[src/rtl/instr_fetch_if.sv]
// Instruction memory read bus: registered address/strobe out, data/valid back.
interface instr_fetch_if #(
    parameter int ADDR_W  = 8,
    parameter int INSTR_W = 24
);
    logic [ADDR_W-1:0]  mem_addr;
    logic               mem_rd_en;
    logic [INSTR_W-1:0] mem_rdata;
    logic               mem_valid;

    modport master (
        output mem_addr,
        output mem_rd_en,
        input  mem_rdata,
        input  mem_valid
    );

    modport slave (
        input  mem_addr,
        input  mem_rd_en,
        output mem_rdata,
        output mem_valid
    );
endinterface

[src/rtl/instr_fetch.sv]
// Fetch stage: program counter, single-outstanding read to instruction memory,
// instruction register. All outputs are registered.
//
// state   | meaning
// --------+-------------------------------------------------------------
// S_IDLE  | no request outstanding; waits for an IR_load rising edge
// S_WAIT  | request issued; waits for mem_valid or the wait limit
// S_FAULT | memory never answered; terminal until rst
module instr_fetch #(
    parameter int ADDR_W  = 8,
    parameter int INSTR_W = 24,
    parameter int TIMEOUT = 16
) (
    input  logic               clk,
    input  logic               rst,
    input  logic [ADDR_W-1:0]  PC_load,
    input  logic               PC_en,
    input  logic               PC_inc,
    input  logic               IR_load,
    instr_fetch_if.master      mem,
    output logic [INSTR_W-1:0] command_word,
    output logic               ReadyRegFlag,
    output logic [ADDR_W-1:0]  PC_current_value,
    output logic               fetch_busy,
    output logic               fetch_fault
);

    localparam int CNT_W = $clog2(TIMEOUT) + 1;

    typedef enum logic [1:0] {
        S_IDLE  = 2'd0,
        S_WAIT  = 2'd1,
        S_FAULT = 2'd2
    } state_t;

    state_t             state_q, state_d;
    logic [ADDR_W-1:0]  pc_q, pc_d;
    logic [ADDR_W-1:0]  addr_q, addr_d;
    logic               rd_en_q, rd_en_d;
    logic [INSTR_W-1:0] cw_q, cw_d;
    logic               rdy_q, rdy_d;
    logic               busy_q, busy_d;
    logic               fault_q, fault_d;
    logic [CNT_W-1:0]   cnt_q, cnt_d;
    logic               ir_prev_q, inc_prev_q;
    logic               ir_rise, inc_rise;

    assign ir_rise  = IR_load & ~ir_prev_q;
    assign inc_rise = PC_inc & ~inc_prev_q;

    always_ff @(posedge clk) begin
        if (rst) begin
            state_q    <= S_IDLE;
            pc_q       <= '0;
            addr_q     <= '0;
            rd_en_q    <= 1'b0;
            cw_q       <= '0;
            rdy_q      <= 1'b0;
            busy_q     <= 1'b0;
            fault_q    <= 1'b0;
            cnt_q      <= '0;
            ir_prev_q  <= 1'b0;
            inc_prev_q <= 1'b0;
        end else begin
            state_q    <= state_d;
            pc_q       <= pc_d;
            addr_q     <= addr_d;
            rd_en_q    <= rd_en_d;
            cw_q       <= cw_d;
            rdy_q      <= rdy_d;
            busy_q     <= busy_d;
            fault_q    <= fault_d;
            cnt_q      <= cnt_d;
            ir_prev_q  <= IR_load;
            inc_prev_q <= PC_inc;
        end
    end

    // A coincident increment edge is dropped when a load happens.
    always_comb begin
        pc_d = pc_q;
        if (PC_en) begin
            pc_d = PC_load;
        end else if (inc_rise) begin
            pc_d = pc_q + ADDR_W'(1);
        end
    end

    always_comb begin
        state_d = state_q;
        addr_d  = addr_q;
        rd_en_d = 1'b0;
        cw_d    = cw_q;
        rdy_d   = rdy_q;
        busy_d  = busy_q;
        fault_d = fault_q;
        cnt_d   = cnt_q;

        case (state_q)
            S_IDLE: begin
                if (ir_rise) begin
                    addr_d  = pc_q;
                    rd_en_d = 1'b1;
                    busy_d  = 1'b1;
                    rdy_d   = 1'b0;
                    cnt_d   = '0;
                    state_d = S_WAIT;
                end
            end
            S_WAIT: begin
                cnt_d = cnt_q + CNT_W'(1);
                // Data arriving on the last allowed cycle still beats the timeout.
                if (mem.mem_valid) begin
                    cw_d    = mem.mem_rdata;
                    rdy_d   = 1'b1;
                    busy_d  = 1'b0;
                    state_d = S_IDLE;
                end else if (cnt_q == CNT_W'(TIMEOUT - 1)) begin
                    fault_d = 1'b1;
                    busy_d  = 1'b0;
                    state_d = S_FAULT;
                end
            end
            S_FAULT: begin
                state_d = S_FAULT;
            end
            default: begin
                state_d = S_IDLE;
            end
        endcase
    end

    assign mem.mem_addr     = addr_q;
    assign mem.mem_rd_en    = rd_en_q;
    assign command_word     = cw_q;
    assign ReadyRegFlag     = rdy_q;
    assign PC_current_value = pc_q;
    assign fetch_busy       = busy_q;
    assign fetch_fault      = fault_q;

endmodule
[src/flat_wrapper.sv]
// flat-port wrapper written by rule: the top's interface ports become plain ports
module instr_fetch_flat 
#(
    parameter int ADDR_W  = 8,
    parameter int INSTR_W = 24,
    parameter int TIMEOUT = 16
)
  (clk, rst, PC_load, PC_en, PC_inc, IR_load, command_word, ReadyRegFlag, PC_current_value, fetch_busy, fetch_fault, mem_mem_addr, mem_mem_rd_en, mem_mem_rdata, mem_mem_valid);
  instr_fetch_if #(.ADDR_W(ADDR_W), .INSTR_W(INSTR_W)) mem_i ();
  input  logic clk;
  input  logic rst;
  input  logic [ADDR_W-1:0] PC_load;
  input  logic PC_en;
  input  logic PC_inc;
  input  logic IR_load;
  output logic [INSTR_W-1:0] command_word;
  output logic ReadyRegFlag;
  output logic [ADDR_W-1:0] PC_current_value;
  output logic fetch_busy;
  output logic fetch_fault;
  output wire logic [$bits(mem_i.mem_addr)-1:0] mem_mem_addr;
  output wire logic [$bits(mem_i.mem_rd_en)-1:0] mem_mem_rd_en;
  input wire logic [$bits(mem_i.mem_rdata)-1:0] mem_mem_rdata;
  input wire logic [$bits(mem_i.mem_valid)-1:0] mem_mem_valid;
  assign mem_mem_addr = mem_i.mem_addr;
  assign mem_mem_rd_en = mem_i.mem_rd_en;
  assign mem_i.mem_rdata = mem_mem_rdata;
  assign mem_i.mem_valid = mem_mem_valid;
  instr_fetch #(.ADDR_W(ADDR_W), .INSTR_W(INSTR_W), .TIMEOUT(TIMEOUT)) u_core (.clk(clk), .rst(rst), .PC_load(PC_load), .PC_en(PC_en), .PC_inc(PC_inc), .IR_load(IR_load), .mem(mem_i), .command_word(command_word), .ReadyRegFlag(ReadyRegFlag), .PC_current_value(PC_current_value), .fetch_busy(fetch_busy), .fetch_fault(fetch_fault));
endmodule
[config.mk]
export PLATFORM = asap7
export DESIGN_NAME = instr_fetch_flat
export DESIGN_NICKNAME = d
export VERILOG_FILES = /design/src/rtl/instr_fetch_if.sv /design/src/rtl/instr_fetch.sv /design/src/flat_wrapper.sv
export SDC_FILE = /design/constraint.sdc
export NUM_CORES = 1
export LEC_CHECK = 0
export BUFFER_PORTS_ARGS = -buffer_cell BUFx2_ASAP7_75t_R
export CORE_MARGIN = 1
export CORE_UTILIZATION = 56
export CORNER = TC
export DETAILED_ROUTE_END_ITERATION = 12
export GPL_ROUTABILITY_DRIVEN = 1
export GPL_TIMING_DRIVEN = 1
export PLACE_DENSITY = 0.91
export SYNTH_ARGS = -nofsm -noshare
export SYNTH_HDL_FRONTEND = slang
export SYNTH_SLANG_ARGS = --single-unit
[constraint.sdc]
# times in ps, capacitances in fF
create_clock -name clk -period 500 [get_ports clk]
set_clock_uncertainty 10 [all_clocks]
set_input_delay 0 -clock clk [delete_from_list [all_inputs] [get_ports clk]]
set_output_delay 0 -clock clk [all_outputs]
set_load 2 [all_outputs]
[asap7_excerpts/config.mk]
# From asap7/config.mk (excerpt)
# The design's config.mk overrides what is set with ?=.
export DONT_USE_CELLS          = *x1p*_ASAP7* *xp*_ASAP7*
export DONT_USE_CELLS          += SDF* ICG*
export IO_PLACER_H             ?= M4
export IO_PLACER_V             ?= M5
export PLACE_DENSITY ?= 0.60
export MIN_ROUTING_LAYER       ?= M2
export MIN_CLK_ROUTING_LAYER   ?= M4
export MAX_ROUTING_LAYER       ?= M7
[asap7_excerpts/tech.lef]
# From asap7/lef/asap7_tech_1x_201209.lef (excerpt)
LAYER M2
  TYPE ROUTING ;
  DIRECTION HORIZONTAL ;
  WIDTH 0.018 ;
  PITCH 0.045 0.036 ;
END M2
LAYER M3
  TYPE ROUTING ;
  DIRECTION VERTICAL ;
  PITCH 0.036 ;
  WIDTH 0.018 ;
END M3
LAYER M4
  TYPE ROUTING ;
  DIRECTION HORIZONTAL ;
  PITCH 0.048 ;
  WIDTH 0.024 ;
END M4
LAYER M5
  TYPE ROUTING ;
  DIRECTION VERTICAL ;
  PITCH 0.048 ;
  WIDTH 0.024 ;
END M5
LAYER M6
  TYPE ROUTING ;
  DIRECTION HORIZONTAL ;
  PITCH 0.064 ;
  WIDTH 0.032 ;
END M6
LAYER M7
  TYPE ROUTING ;
  DIRECTION VERTICAL ;
  PITCH 0.064 ;
  WIDTH 0.032 ;
  TYPE ROUTING ;
  DIRECTION VERTICAL ;
END M7
# From asap7/lef/asap7sc7p5t_28_R_1x_220121a.lef (excerpt)
SITE asap7sc7p5t
  CLASS CORE ;
  SIZE 0.054 BY 0.270 ;
END asap7sc7p5t
[asap7_excerpts/setRC.tcl]
# From asap7/setRC.tcl (excerpt)
# Resistance in kohm and capacitance in fF, per um of wire. Final timing uses extracted values instead.
set_layer_rc -layer M2 -resistance 4.62311E-02 -capacitance 1.84542E-01
set_layer_rc -layer M3 -resistance 3.63251E-02 -capacitance 1.53955E-01
set_layer_rc -layer M4 -resistance 2.03083E-02 -capacitance 1.89434E-01
set_layer_rc -layer M5 -resistance 1.93005E-02 -capacitance 1.71593E-01
set_layer_rc -layer M6 -resistance 1.18619E-02 -capacitance 1.76146E-01
set_layer_rc -layer M7 -resistance 1.25311E-02 -capacitance 1.47030E-01
set_wire_rc -signal -resistance 3.23151E-02 -capacitance 1.73323E-01
set_wire_rc -clock -resistance 5.13971E-02 -capacitance 1.44549E-01
[asap7_excerpts/cells.lib]
/* Excerpt of the cell library that the flow read, with its values unchanged. Cells: for some kinds
   of gate, the type with the most instances after synthesis (run 1). Some cells of the worst setup
   path after synthesis (run 1) are included. Delay tables are given for some arcs of that path, cut
   to the rows and columns near its slews and loads. All files have the units and conditions of the
   first. Other cells, attributes and tables are omitted. */
/* asap7/lib/NLDM/asap7sc7p5t_INVBUF_RVT_TT_nldm_220122.lib.gz */
library (asap7sc7p5t_INVBUF_RVT_TT_nldm_211120) {
  delay_model : table_lookup;
  capacitive_load_unit (1,ff);
  leakage_power_unit : "1pW";
  time_unit : "1ps";
  voltage_unit : "1V";
  input_threshold_pct_fall : 50;
  input_threshold_pct_rise : 50;
  nom_temperature : 25;
  nom_voltage : 0.7;
  output_threshold_pct_fall : 50;
  output_threshold_pct_rise : 50;
  slew_lower_threshold_pct_fall : 10;
  slew_lower_threshold_pct_rise : 10;
  slew_upper_threshold_pct_fall : 90;
  slew_upper_threshold_pct_rise : 90;
  operating_conditions (PVT_0P7V_25C) {
    process : 1;
    temperature : 25;
    voltage : 0.7;
  }
  lu_table_template (delay_template_7x7_x1) {
    variable_1 : input_net_transition;
    variable_2 : total_output_net_capacitance;
  }
  cell (BUFx6f_ASAP7_75t_R) {
    area : 0.1458;
    pin (Y) {
      direction : output;
      function : "A";
      max_capacitance : 184.32;
      timing () {
        related_pin : "A";
        timing_sense : positive_unate;
        timing_type : combinational;
        cell_fall (delay_template_7x7_x1) {
          index_1 ("20, 40, 80");
          index_2 ("2.88, 5.76, 11.52");
          values ( \
            "21.2604, 23.4789, 27.2467", \
            "27.2737, 29.6023, 33.501", \
            "35.5785, 38.1133, 42.1747" \
          );
        }
      }
    }
    pin (A) {
      direction : input;
      capacitance : 1.20287;
    }
  }
  cell (INVx1_ASAP7_75t_R) {
    area : 0.04374;
    leakage_power () {
      value : 51.1588;
    }
    pin (Y) {
      direction : output;
      function : "!A";
      max_capacitance : 46.08;
    }
    pin (A) {
      direction : input;
      capacitance : 0.619928;
    }
  }
}
/* asap7/lib/NLDM/asap7sc7p5t_SEQ_RVT_TT_nldm_220123.lib */
library (asap7sc7p5t_SEQ_RVT_TT_nldm_220123) {
  lu_table_template (delay_template_7x7) {
    variable_1 : input_net_transition;
    variable_2 : total_output_net_capacitance;
  }
  cell (DFFHQNx1_ASAP7_75t_R) {
    area : 0.2916;
    leakage_power () {
      value : 229.737;
    }
    pin (QN) {
      direction : output;
      function : "IQN";
      max_capacitance : 46.08;
      timing () {
        related_pin : "CLK";
        timing_sense : non_unate;
        timing_type : rising_edge;
        cell_fall (delay_template_7x7) {
          index_1 ("5, 10");
          index_2 ("0.72, 1.44");
          values ( \
            "45.3965, 50.6291", \
            "47.1353, 52.3665" \
          );
        }
      }
    }
    pin (CLK) {
      direction : input;
      capacitance : 0.474736;
    }
    pin (D) {
      direction : input;
      capacitance : 0.558822;
    }
    ff (IQN,IQNN) {
      clocked_on : "CLK";
      next_state : "!D";
    }
  }
}
/* asap7/lib/NLDM/asap7sc7p5t_SIMPLE_RVT_TT_nldm_211120.lib.gz */
library (asap7sc7p5t_SIMPLE_RVT_TT_nldm_211120) {
  lu_table_template (delay_template_7x7_x1) {
    variable_1 : input_net_transition;
    variable_2 : total_output_net_capacitance;
  }
  cell (AND3x4_ASAP7_75t_R) {
    area : 0.20412;
    pin (Y) {
      direction : output;
      function : "(A * B * C)";
      max_capacitance : 184.32;
      timing () {
        related_pin : "B";
        timing_sense : positive_unate;
        timing_type : combinational;
        cell_fall (delay_template_7x7_x1) {
          index_1 ("10, 20");
          index_2 ("2.88, 5.76, 11.52");
          values ( \
            "27.2506, 30.7195, 36.4355", \
            "30.9397, 34.4089, 40.1356" \
          );
        }
      }
    }
    pin (A) {
      direction : input;
      capacitance : 0.994911;
    }
    pin (B) {
      direction : input;
      capacitance : 0.952843;
    }
    pin (C) {
      direction : input;
      capacitance : 0.984791;
    }
  }
  cell (NAND2x1_ASAP7_75t_R) {
    area : 0.08748;
    leakage_power () {
      value : 91.2355;
    }
    pin (Y) {
      direction : output;
      function : "(!A) + (!B)";
      max_capacitance : 46.08;
    }
    pin (A) {
      direction : input;
      capacitance : 0.990183;
    }
    pin (B) {
      direction : input;
      capacitance : 0.990331;
    }
  }
  cell (OR3x1_ASAP7_75t_R) {
    area : 0.08748;
    pin (Y) {
      direction : output;
      function : "(A) + (B) + (C)";
      max_capacitance : 46.08;
      timing () {
        related_pin : "B";
        timing_sense : positive_unate;
        timing_type : combinational;
        cell_fall (delay_template_7x7_x1) {
          index_1 ("5, 10");
          index_2 ("0.72, 1.44, 2.88");
          values ( \
            "27.4302, 31.0292, 36.947", \
            "28.5706, 32.1562, 38.094" \
          );
        }
      }
    }
    pin (A) {
      direction : input;
      capacitance : 0.591509;
    }
    pin (B) {
      direction : input;
      capacitance : 0.553062;
    }
    pin (C) {
      direction : input;
      capacitance : 0.553348;
    }
  }
}
* Word level (Yosys, flattened, before mapping)
Index checks and enable logic that the tools add are counted.
** Word-level totals
- Register bits :: 53
- Input port bits :: 38
- Output and inout port bits :: 44
- Logic and storage cells :: 52
** Operators by class
- Add/subtract/negate cells :: 2
- Eq/ne operators :: 6
- Multiplexer cells :: 16
- Bitwise gates (word level) :: 6
- Reductions and logical operators :: 11
** Operators by type and width (count)
- two-way mux 8 bit :: 2
- one-hot mux 5 bit (2 select lines) :: 1
- AND reduction 3 bit :: 3
- adder 8 x 1 -> 8 bit, second input constant :: 1
- AND reduction 2 bit :: 4
- two-way mux 1 bit :: 6
- two-way mux 2 bit :: 3
- one-hot mux 2 bit (3 select lines) :: 1
- adder 5 x 1 -> 5 bit, second input constant :: 1
- equality test 5 x 4 -> 1 bit, second input constant :: 1
- two-way mux 5 bit :: 1
- NOT 1 bit :: 4
- one-hot mux 1 bit (2 select lines) :: 2
- nonzero test 2 bit :: 2
- inequality test 3 x 2 -> 1 bit, second input constant :: 1
- bitwise AND 1 bit :: 2
- equality test 2 x 1 -> 1 bit, second input constant :: 1
- equality test 2 bit, second input constant :: 1
- logical NOT 2 bit :: 1
- inequality test 2 x 1 -> 1 bit, second input constant :: 1
- inequality test 2 bit, second input constant :: 1
- OR reduction 2 bit :: 1

* Depth between registers and ports, before layout
Gate-level depths: netlist (run 1).
- Depth after elaboration :: 4
- Depth in mapped cells :: 6
- Gate-level depth less buffers :: 4

* Worst setup path after synthesis (run 1)
Ideal clock, no wire load.
- Path kind :: register to register
- Start point :: register u_core.state_q[1]
- End point :: register u_core.cnt_q[4]
- Library setup time :: 21.6 ps
- Data arrival time :: 191.2 ps
- Required time :: 468.4 ps
- Setup slack :: 277.2 ps
- Stages on the path, launching flop included :: 7
- Path buffers :: 2
- Clock period less this slack :: 222.8 ps
- Cells stage by stage :: DFFHQNx1 BUFx6f AND3x4 AND2x4 BUFx12f OR3x1 AOI21x1
** On the way
- Longest elaborated chain between the ends :: 3
- Elaborated cells on any way between the ends :: 6
- Classes of those cells :: eq/ne: 2; mux: 1; reduce/logical: 3
** Ends and longest elaborated chain
- start, declared :: RTL line instr_fetch.sv:36 : state_t state_q, state_d;
- start signal, assigned :: RTL line instr_fetch.sv:65 : state_q <= state_d;
- equality test 2 x 1 -> 1 bit / logical NOT 2 bit (equally long branches) :: RTL line instr_fetch.sv:99 : case (state_q)
- nonzero test 2 bit (no line) / inequality test 2 x 1 -> 1 bit (equally long branches)
- AND reduction 2 bit (no line)
- end signal, assigned :: RTL line instr_fetch.sv:73 : cnt_q <= cnt_d;
- end, declared :: RTL line instr_fetch.sv:44 : logic [CNT_W-1:0] cnt_q, cnt_d;
Parallel ways exist; a longest one is shown, timed or not.
A chain may end at the register's enable or synchronous reset.

* Worst setup path after layout (run 1)
- Start point :: register u_core.state_q[1]
- End point :: register u_core.cw_q[15], in the netlist u_core.command_word[15]
** On the way
- Longest elaborated chain between the ends :: 2
** Ends and longest elaborated chain
- equality test 2 x 1 -> 1 bit :: RTL line instr_fetch.sv:99
- AND reduction 2 bit (no line)
- end signal, assigned :: RTL line instr_fetch.sv:69 : cw_q <= cw_d;
- end, declared :: RTL line instr_fetch.sv:40 : logic [INSTR_W-1:0] cw_q, cw_d;
No other way between the ends.

* Use of the excerpt's cells after synthesis (run 1)
** Cells by type
- DFFHQNx1 :: count 53, total area 15.455 µm²
- INVx1 :: count 49, total area 2.143 µm²
- NAND2x1 :: count 40, total area 3.499 µm²
- OR3x1 :: count 11, total area 0.962 µm²
- AND3x4 :: count 1, total area 0.204 µm²
- BUFx6f :: count 1, total area 0.146 µm²
- other types (25) :: count 106, total area 11.956 µm²
- all cells :: count 261, total area 34.365 µm²

* Worst setup path after synthesis (run 1), arc by arc
Ideal clock, no wire load.
** Launch
- Path kind :: register to register
- Clock arrival at the launching flip-flop :: 0.0 ps
** Arcs
- DFFHQNx1 :: timing arc CLK to QN, edge in and out rise to fall, slew at the input 0.0 ps, load 1.20 fF, arc delay 47.2 ps
- BUFx6f :: timing arc A to Y, edge in and out fall to fall, slew at the input 22.9 ps, load 6.41 fF, arc delay 24.8 ps
- AND3x4 :: timing arc B to Y, edge in and out fall to fall, slew at the input 12.2 ps, load 4.22 fF, arc delay 29.7 ps
- AND2x4 :: timing arc B to Y, edge in and out fall to fall, slew at the input 14.3 ps, load 8.28 fF, arc delay 26.9 ps
- BUFx12f :: timing arc A to Y, edge in and out fall to fall, slew at the input 18.6 ps, load 5.75 fF, arc delay 21.1 ps
- OR3x1 :: timing arc B to Y, edge in and out fall to fall, slew at the input 8.7 ps, load 1.11 fF, arc delay 30.2 ps
- AOI21x1 :: timing arc A1 to Y, edge in and out fall to rise, slew at the input 14.9 ps, load 0.56 fF, arc delay 11.3 ps
** At the end point
- Data arrival time :: 191.2 ps
- Required time :: 468.4 ps
- Setup slack :: 277.2 ps

==> results of run 1 <==
## critical path, cell delays in order (launching register included)
cell	delay [ps]
DFFHQNx1	90
INVx3	17
OR3x2	102
NAND2x1	44
OA211x2	36
BUFx2	21
## metal layers
metal  routed length, um  part of all wire, %
M2                   295                   33
M3                   461                   52
M4                    79                  8.9
M5                    47                  5.3
M6                     0                    0
M7                     0                    0
## cells by family after synthesis
logic type | after synthesis | synth area share, %
XOR/XNOR | 3 | 1.40
AO/OA/AOI/OAI | 56 | 19.3
buffers and inverters | 67 | 12.0
AND/OR/NAND/NOR | 82 | 22.2
flip-flops | 53 | 45.0
## cell type report
class,instances,share of cell area [%]
inverters,52,4.65
flip-flops and latches,53,30.8
clock buffers,8,2.41
repair buffers,203,29.5
multi-input cells,141,29.4
well taps,56,3.25
## repair_timing
item                                    4_1_cts  5_1_grt
endpoints found under the setup margin        0        0
hold buffers                                104       18
endpoints found under the hold margin        44        7
## synth_stat cells (5+ instances only)
cell	number	area (um^2)
AND2x2	8	0.700
AND3x1	6	0.525
AO21x1	5	0.437
AO32x1	5	0.583
AOI21x1	6	0.700
BUFx2	8	0.583
DFFHQNx1	53	15.5
INVx1	49	2.14
NAND2x1	40	3.50
NOR2x1	5	0.437
OA211x2	33	3.85
OR3x1	11	0.962
## worst max path at each step
| stage | slack [ps] | cells past startpoint | end |
|---|---|---|---|
| floorplan | 277 | 6 | u_core.cnt_q[4] |
| global placement | 208 | 4 | u_core.command_word[5] |
| detailed placement | 203 | 4 | u_core.command_word[5] |
| CTS | 180 | 5 | u_core.command_word[5] |
| global route | 152 | 5 | u_core.command_word[15] |
| finish | 156 | 5 | u_core.command_word[15] |
## sequential cells by signal, indices dropped and copies added, names as in the netlist, 2 cells and up
name,flops
u_core.state_q,2
u_core.cnt_q,5
u_core.mem.mem_addr,8
u_core.command_word,24
u_core.PC_current_value,8
## per-stage QoR
stage	total power, mW	std cells	worst slack [ps]
2_1_floorplan	0.177	261	277
3_3_place_gp	0.189	383	208
3_5_place_dp	0.189	383	203
4_1_cts	0.285	495	180
5_1_grt	0.295	513	152
6_report	0.289	513	156
## power by group
part / switching (mW) / internal, mW
Combinational: 0.0272 / 0.0348
Clock: 0.0406 / 0.0468
Sequential: 0.00599 / 0.134
Total: 0.0737 / 0.215
==> impl_metrics.env, run 1 <==
export IMPL_hp_class="primary input to flop"
export IMPL_rr_worst_depth=5
export IMPL_worst_hold_path_num_cells=5
export IMPL_fill_cells=232
export IMPL_first_iter_violations=58
export IMPL_antenna_left=0
export IMPL_cp_start_kind="flop"
export IMPL_synth_area_um2=34.4
export IMPL_min_period_ps=344
export IMPL_cts_sink_count=53
export IMPL_grtUsagem3_pct=22.8
export IMPL_yosysSeqAreaShare_pct=45.0
export IMPL_syn_to_final_growth_pct=46.1
export IMPL_grt_pass1_wl_um=1360
export IMPL_max_freq_mhz=2910
export IMPL_regToRegSetupSlack_ps=156
export IMPL_hold_viol=0
export IMPL_die_y_um=9.83
export IMPL_cp_required_ps=539
export IMPL_cp_end_kind="flop"
export IMPL_worst_r2r_endpoint="u_core.command_word[15]"
export IMPL_reg2reg_from="u_core.state_q[1]"
export IMPL_slew_violations=0
export IMPL_synthCells=261
export IMPL_ir_drop_mv=2.35
export IMPL_synth_nets=299
export IMPL_crit_fanout=49
export IMPL_design_die_area_um2=96.7
export IMPL_row_count=28
export IMPL_syn_area_per_cell_um2=0.132
export IMPL_leakage_nw=46.1
export IMPL_hold_path_end="u_core.command_word[14]"
export IMPL_critPathKind="flop to flop"
export IMPL_final_cell_area_um2=50.2
export IMPL_use_m2_pct=22.0
export IMPL_gr_total_overflow=0
export IMPL_worstHoldStart="mem_mem_rdata[14]"
export IMPL_root_buffer="BUFx2"
export IMPL_async_flop_share_pct=0
export IMPL_regArea_um2=15.5
export IMPL_drt_total_wl_um=883
export IMPL_synthDistinctLibCells=31
export IMPL_globalplace_congestion=0.504
export IMPL_period_share_pct=68.8
export IMPL_synth_ff_type="DFFHQNx1"
export IMPL_die_w_um=9.83
export IMPL_portBuffers=81
export IMPL_ys_ff_latch=53
export IMPL_worstPathArrival_ps=383
export IMPL_clkTransAtPathRegs_ps=51
export IMPL_fin_util_pct=85.4
export IMPL_multi_input_area_um2=14.8
export IMPL_ioPinCount=82
export IMPL_num_nets_final=494
export IMPL_detailed_place_hpwl_um=466
export IMPL_setup_viol_count_final=0
export IMPL_final_common_cell="BUFx2"
export IMPL_cap_violations=0
export IMPL_tns_ps=0
export IMPL_drive_gt1_share_pct=58.4
export IMPL_clockBufferDepth=2
export IMPL_diodes=0
export IMPL_timing_hold_ws_ps=3.66
export IMPL_dpl_cell_area_um2=40.1
export IMPL_grt_pass1_vias=2998
export IMPL_start_util_pct=58.5
export IMPL_grt_setup_unrepaired="no"
export IMPL_clk_latency_ps=59
export IMPL_groute_usage_overall_pct=10.7
export IMPL_pwr_density_cell_nw_per_um2=5760
export IMPL_most_common_layout_cells="208 x BUFx2, 53 x DFFHQNx1, 49 x INVx1"
export IMPL_cts_made_buffers=5
export IMPL_vias=3159
export IMPL_busiest_layer="M3"
export IMPL_grt_max_degree=50
export IMPL_worstSetupStartpoint="u_core.state_q[1]"
export IMPL_post_cts_setup_buffers=0
export IMPL_h_tree_depth=2
export IMPL_cts_tree="done"
export IMPL_avgViaCountPerCell=6.16
export IMPL_status="completed"
export IMPL_tightestPinTransition_ps=264
export IMPL_wl_per_cell_um=1.72
export IMPL_firstDrtPassIters=4
export IMPL_grt_use_m4_pct=2.91
export IMPL_drc=0
export IMPL_slew_limit_headroom_pct=17.5
export IMPL_cts_resized_gates=0
export IMPL_core_area_um2=58.8
export IMPL_ys_warnings_count=1
(Power assumes the default switching activity.)
==> run 2, diff against run 1 <==
--- a/config.mk
+++ b/config.mk
@@ -7,12 +7,12 @@
 export LEC_CHECK = 0
 export BUFFER_PORTS_ARGS = -buffer_cell BUFx2_ASAP7_75t_R
 export CORE_MARGIN = 1
-export CORE_UTILIZATION = 56
+export CORE_UTILIZATION = 47
 export CORNER = TC
 export DETAILED_ROUTE_END_ITERATION = 12
 export GPL_ROUTABILITY_DRIVEN = 1
 export GPL_TIMING_DRIVEN = 1
-export PLACE_DENSITY = 0.91
+export PLACE_DENSITY = 0.82
 export SYNTH_ARGS = -nofsm -noshare
 export SYNTH_HDL_FRONTEND = slang
 export SYNTH_SLANG_ARGS = --single-unit
==> constraint.sdc (replaced) <==
# times in ps, capacitances in fF
create_clock -name clk -period 305 [get_ports clk]
set_clock_uncertainty 10 [all_clocks]
set_input_delay 0 -clock clk [delete_from_list [all_inputs] [get_ports clk]]
set_output_delay 0 -clock clk [all_outputs]
set_load 2 [all_outputs]
==> run 2 against run 1 <==
Die area rose by 15%. Sequential cell count unchanged. Largest cell class unchanged. Sequential share of layout area barely moved. Non-clock buffer count increased by 2. Power increased by 50%.
==> impl_metrics.env, run 2 (synthesized netlist as in run 1, its figures left out) <==
export IMPL_switchingPower_uw=119
export IMPL_firstDrtPassIters=4
export IMPL_grt_setup_unrepaired="no"
export IMPL_critPathKind="flop to flop"
export IMPL_gr_total_overflow=0
export IMPL_worst_r2r_endpoint="u_core.command_word[19]"
export IMPL_dpl_worst_slack_ps=53.7
export IMPL_most_common_layout_cells="208 x BUFx2, 53 x DFFHQNx1, 49 x INVx1"
export IMPL_start_util_pct=48.4
export IMPL_row_count=31
export IMPL_grt_pass1_wl_um=1270
export IMPL_hp_class="primary input to flop"
export IMPL_cap_violations=0
export IMPL_cts_sink_count=53
export IMPL_clkTransAtPathRegs_ps=49
export IMPL_power_total_uw=434
export IMPL_timing_hold_ws_ps=4.01
export IMPL_hold_viol=0
export IMPL_slowest_delay_ps=91
export IMPL_tns_ps=0
export IMPL_root_buffer="BUFx2"
export IMPL_fill_cells=337
export IMPL_reg2reg_from="u_core.state_q[1]"
export IMPL_p_int_uw=315
export IMPL_rr_worst_depth=6
export IMPL_worstPathArrival_ps=326
export IMPL_final_common_cell="BUFx2"
export IMPL_h_tree_depth=2
export IMPL_m4_length_um=76
export IMPL_p_clk_share_pct=24.2
export IMPL_die_w_um=10.6
export IMPL_leakage_nw=45.7
export IMPL_drc=0
export IMPL_first_iter_violations=101
export IMPL_path_cells="INVx3 > OR3x2 > BUFx6f > NAND2x1 > OA211x2 > BUFx2"
export IMPL_drt_total_wl_um=782
export IMPL_cts_tree="done"
export IMPL_wl_m2_um=288
export IMPL_slew_violations=0
export IMPL_grt_pass1_vias=2838
export IMPL_largest_reg_flops=24
export IMPL_diodes=0
export IMPL_post_cts_setup_buffers=0
export IMPL_cp_required_ps=344
export IMPL_antenna_left=0
export IMPL_clk_latency_ps=59
export IMPL_pwr_density_cell_nw_per_um2=8640
export IMPL_clockBufferDepth=2
export IMPL_switching_share_pct=27.4
export IMPL_cp_start_kind="flop"
export IMPL_comb_power_share_pct=23.0
export IMPL_regToRegSetupSlack_ps=18
export IMPL_vias=3021
export IMPL_seqPwrFrac_pct=52.7
export IMPL_core_area_um2=71.0
export IMPL_crit_fanout=49
export IMPL_tightestPinTransition_ps=102
export IMPL_num_nets_final=496
export IMPL_die_y_um=10.6
export IMPL_route_m3_wl_um=389
export IMPL_slew_limit_headroom_pct=68.1
export IMPL_worst_hold_path_num_cells=5
export IMPL_portBuffers=81
export IMPL_design_die_area_um2=111
export IMPL_cp_end_kind="flop"
export IMPL_setup_slack_ps=17.6
export IMPL_period_share_pct=94.2
export IMPL_detailed_place_hpwl_um=463
export IMPL_wl_per_cell_um=1.50
export IMPL_worstHoldStart="PC_en"
export IMPL_setup_viol_count_final=0
export IMPL_drive_gt1_share_pct=58.6
export IMPL_groute_usage_overall_pct=8.65
export IMPL_ir_drop_mv=2.82
export IMPL_max_freq_mhz=3480
export IMPL_hold_path_end="u_core.PC_current_value[5]"
export IMPL_ioPinCount=82
export IMPL_cts_resized_gates=0
export IMPL_cts_made_buffers=5
export IMPL_min_period_ps=287
export IMPL_grt_max_degree=50
export IMPL_globalplace_congestion=0.486
export IMPL_crit_path_top_delay_cell="DFFHQNx1"
export IMPL_syn_to_final_growth_pct=46.0
export IMPL_status="completed"
export IMPL_avgViaCountPerCell=5.80
run 2: cell count changes in the layout (fill, tap and decap cells not counted), sizes merged:
cell  before  now
BUF      211  212
INV       52   53
run 2: how the worst max path moves through the flow:
stage	end	cells past startpoint	start
2_1_floorplan	u_core.cnt_q[4]	6	u_core.state_q[1]
3_3_place_gp	u_core.command_word[17]	5	u_core.state_q[1]
3_5_place_dp	u_core.command_word[11]	5	u_core.state_q[1]
4_1_cts	u_core.command_word[17]	6	u_core.state_q[1]
5_1_grt	u_core.command_word[19]	6	u_core.state_q[1]
6_report	u_core.command_word[19]	6	u_core.state_q[1]
run 2: metrics by stage:
| step | area (um^2) | instances | util (%) |
|---|---|---|---|
| 2_1_floorplan | 34.4 | 261 | - |
| 3_3_place_gp | 40.5 | 391 | 57.1 |
| 3_5_place_dp | 40.5 | 391 | 57.1 |
| 4_1_cts | 48.7 | 501 | 68.7 |
| 5_1_grt | 50.2 | 521 | 70.7 |
| 6_report | 50.2 | 521 | 70.7 |
run 2: area by class of cell:
class / count / area, um^2 / share of cell area (%)
Timing Repair Buffer: 205 / 15.0 / 30.0
Tap cell: 62 / 1.81 / 3.60
Inverter: 52 / 2.33 / 4.65
Multi-Input combinational cell: 141 / 14.8 / 29.4
Sequential cell: 53 / 15.5 / 30.8
Clock buffer: 7 / 0.685 / 1.37
Clock inverter: 1 / 0.102 / 0.203
run 2: timing repair:
| action | 4_1_cts | 5_1_grt |
|---|---|---|
| setup endpoints to repair | 0 | 0 |
| hold buffers | 102 | 20 |
| hold endpoints to repair | 44 | 9 |
run 2: routing by layer:
layer,GRT usage (%),vias up,share of wire [%]
M5,2.43,0,3.6
M1,-,1243,-
M2,18.5,1566,37
M7,0,-,0
M3,17.9,174,50
M4,3.14,38,9.7
M6,0,0,0
run 2: power by group through the flow:
| stage | Clock [mW] | Sequential [mW] | Combinational, mW |
|---|---|---|---|
| 3_5_place_dp | 0 | 0.238 | 0.0723 |
| 5_1_grt | 0.111 | 0.230 | 0.105 |
| 2_1_floorplan | 0 | 0.236 | 0.0543 |
| 6_report | 0.105 | 0.229 | 0.0999 |
| 3_3_place_gp | 0 | 0.238 | 0.0715 |
| 4_1_cts | 0.106 | 0.229 | 0.0942 |
run 2: critical path, delay by kind of cell (launching register included):
kind	cells	cell delay, ps
AO/OA/AOI/OAI	1	31
AND/OR/NAND/NOR	2	61
buffers and inverters	3	68
flip-flops	1	91
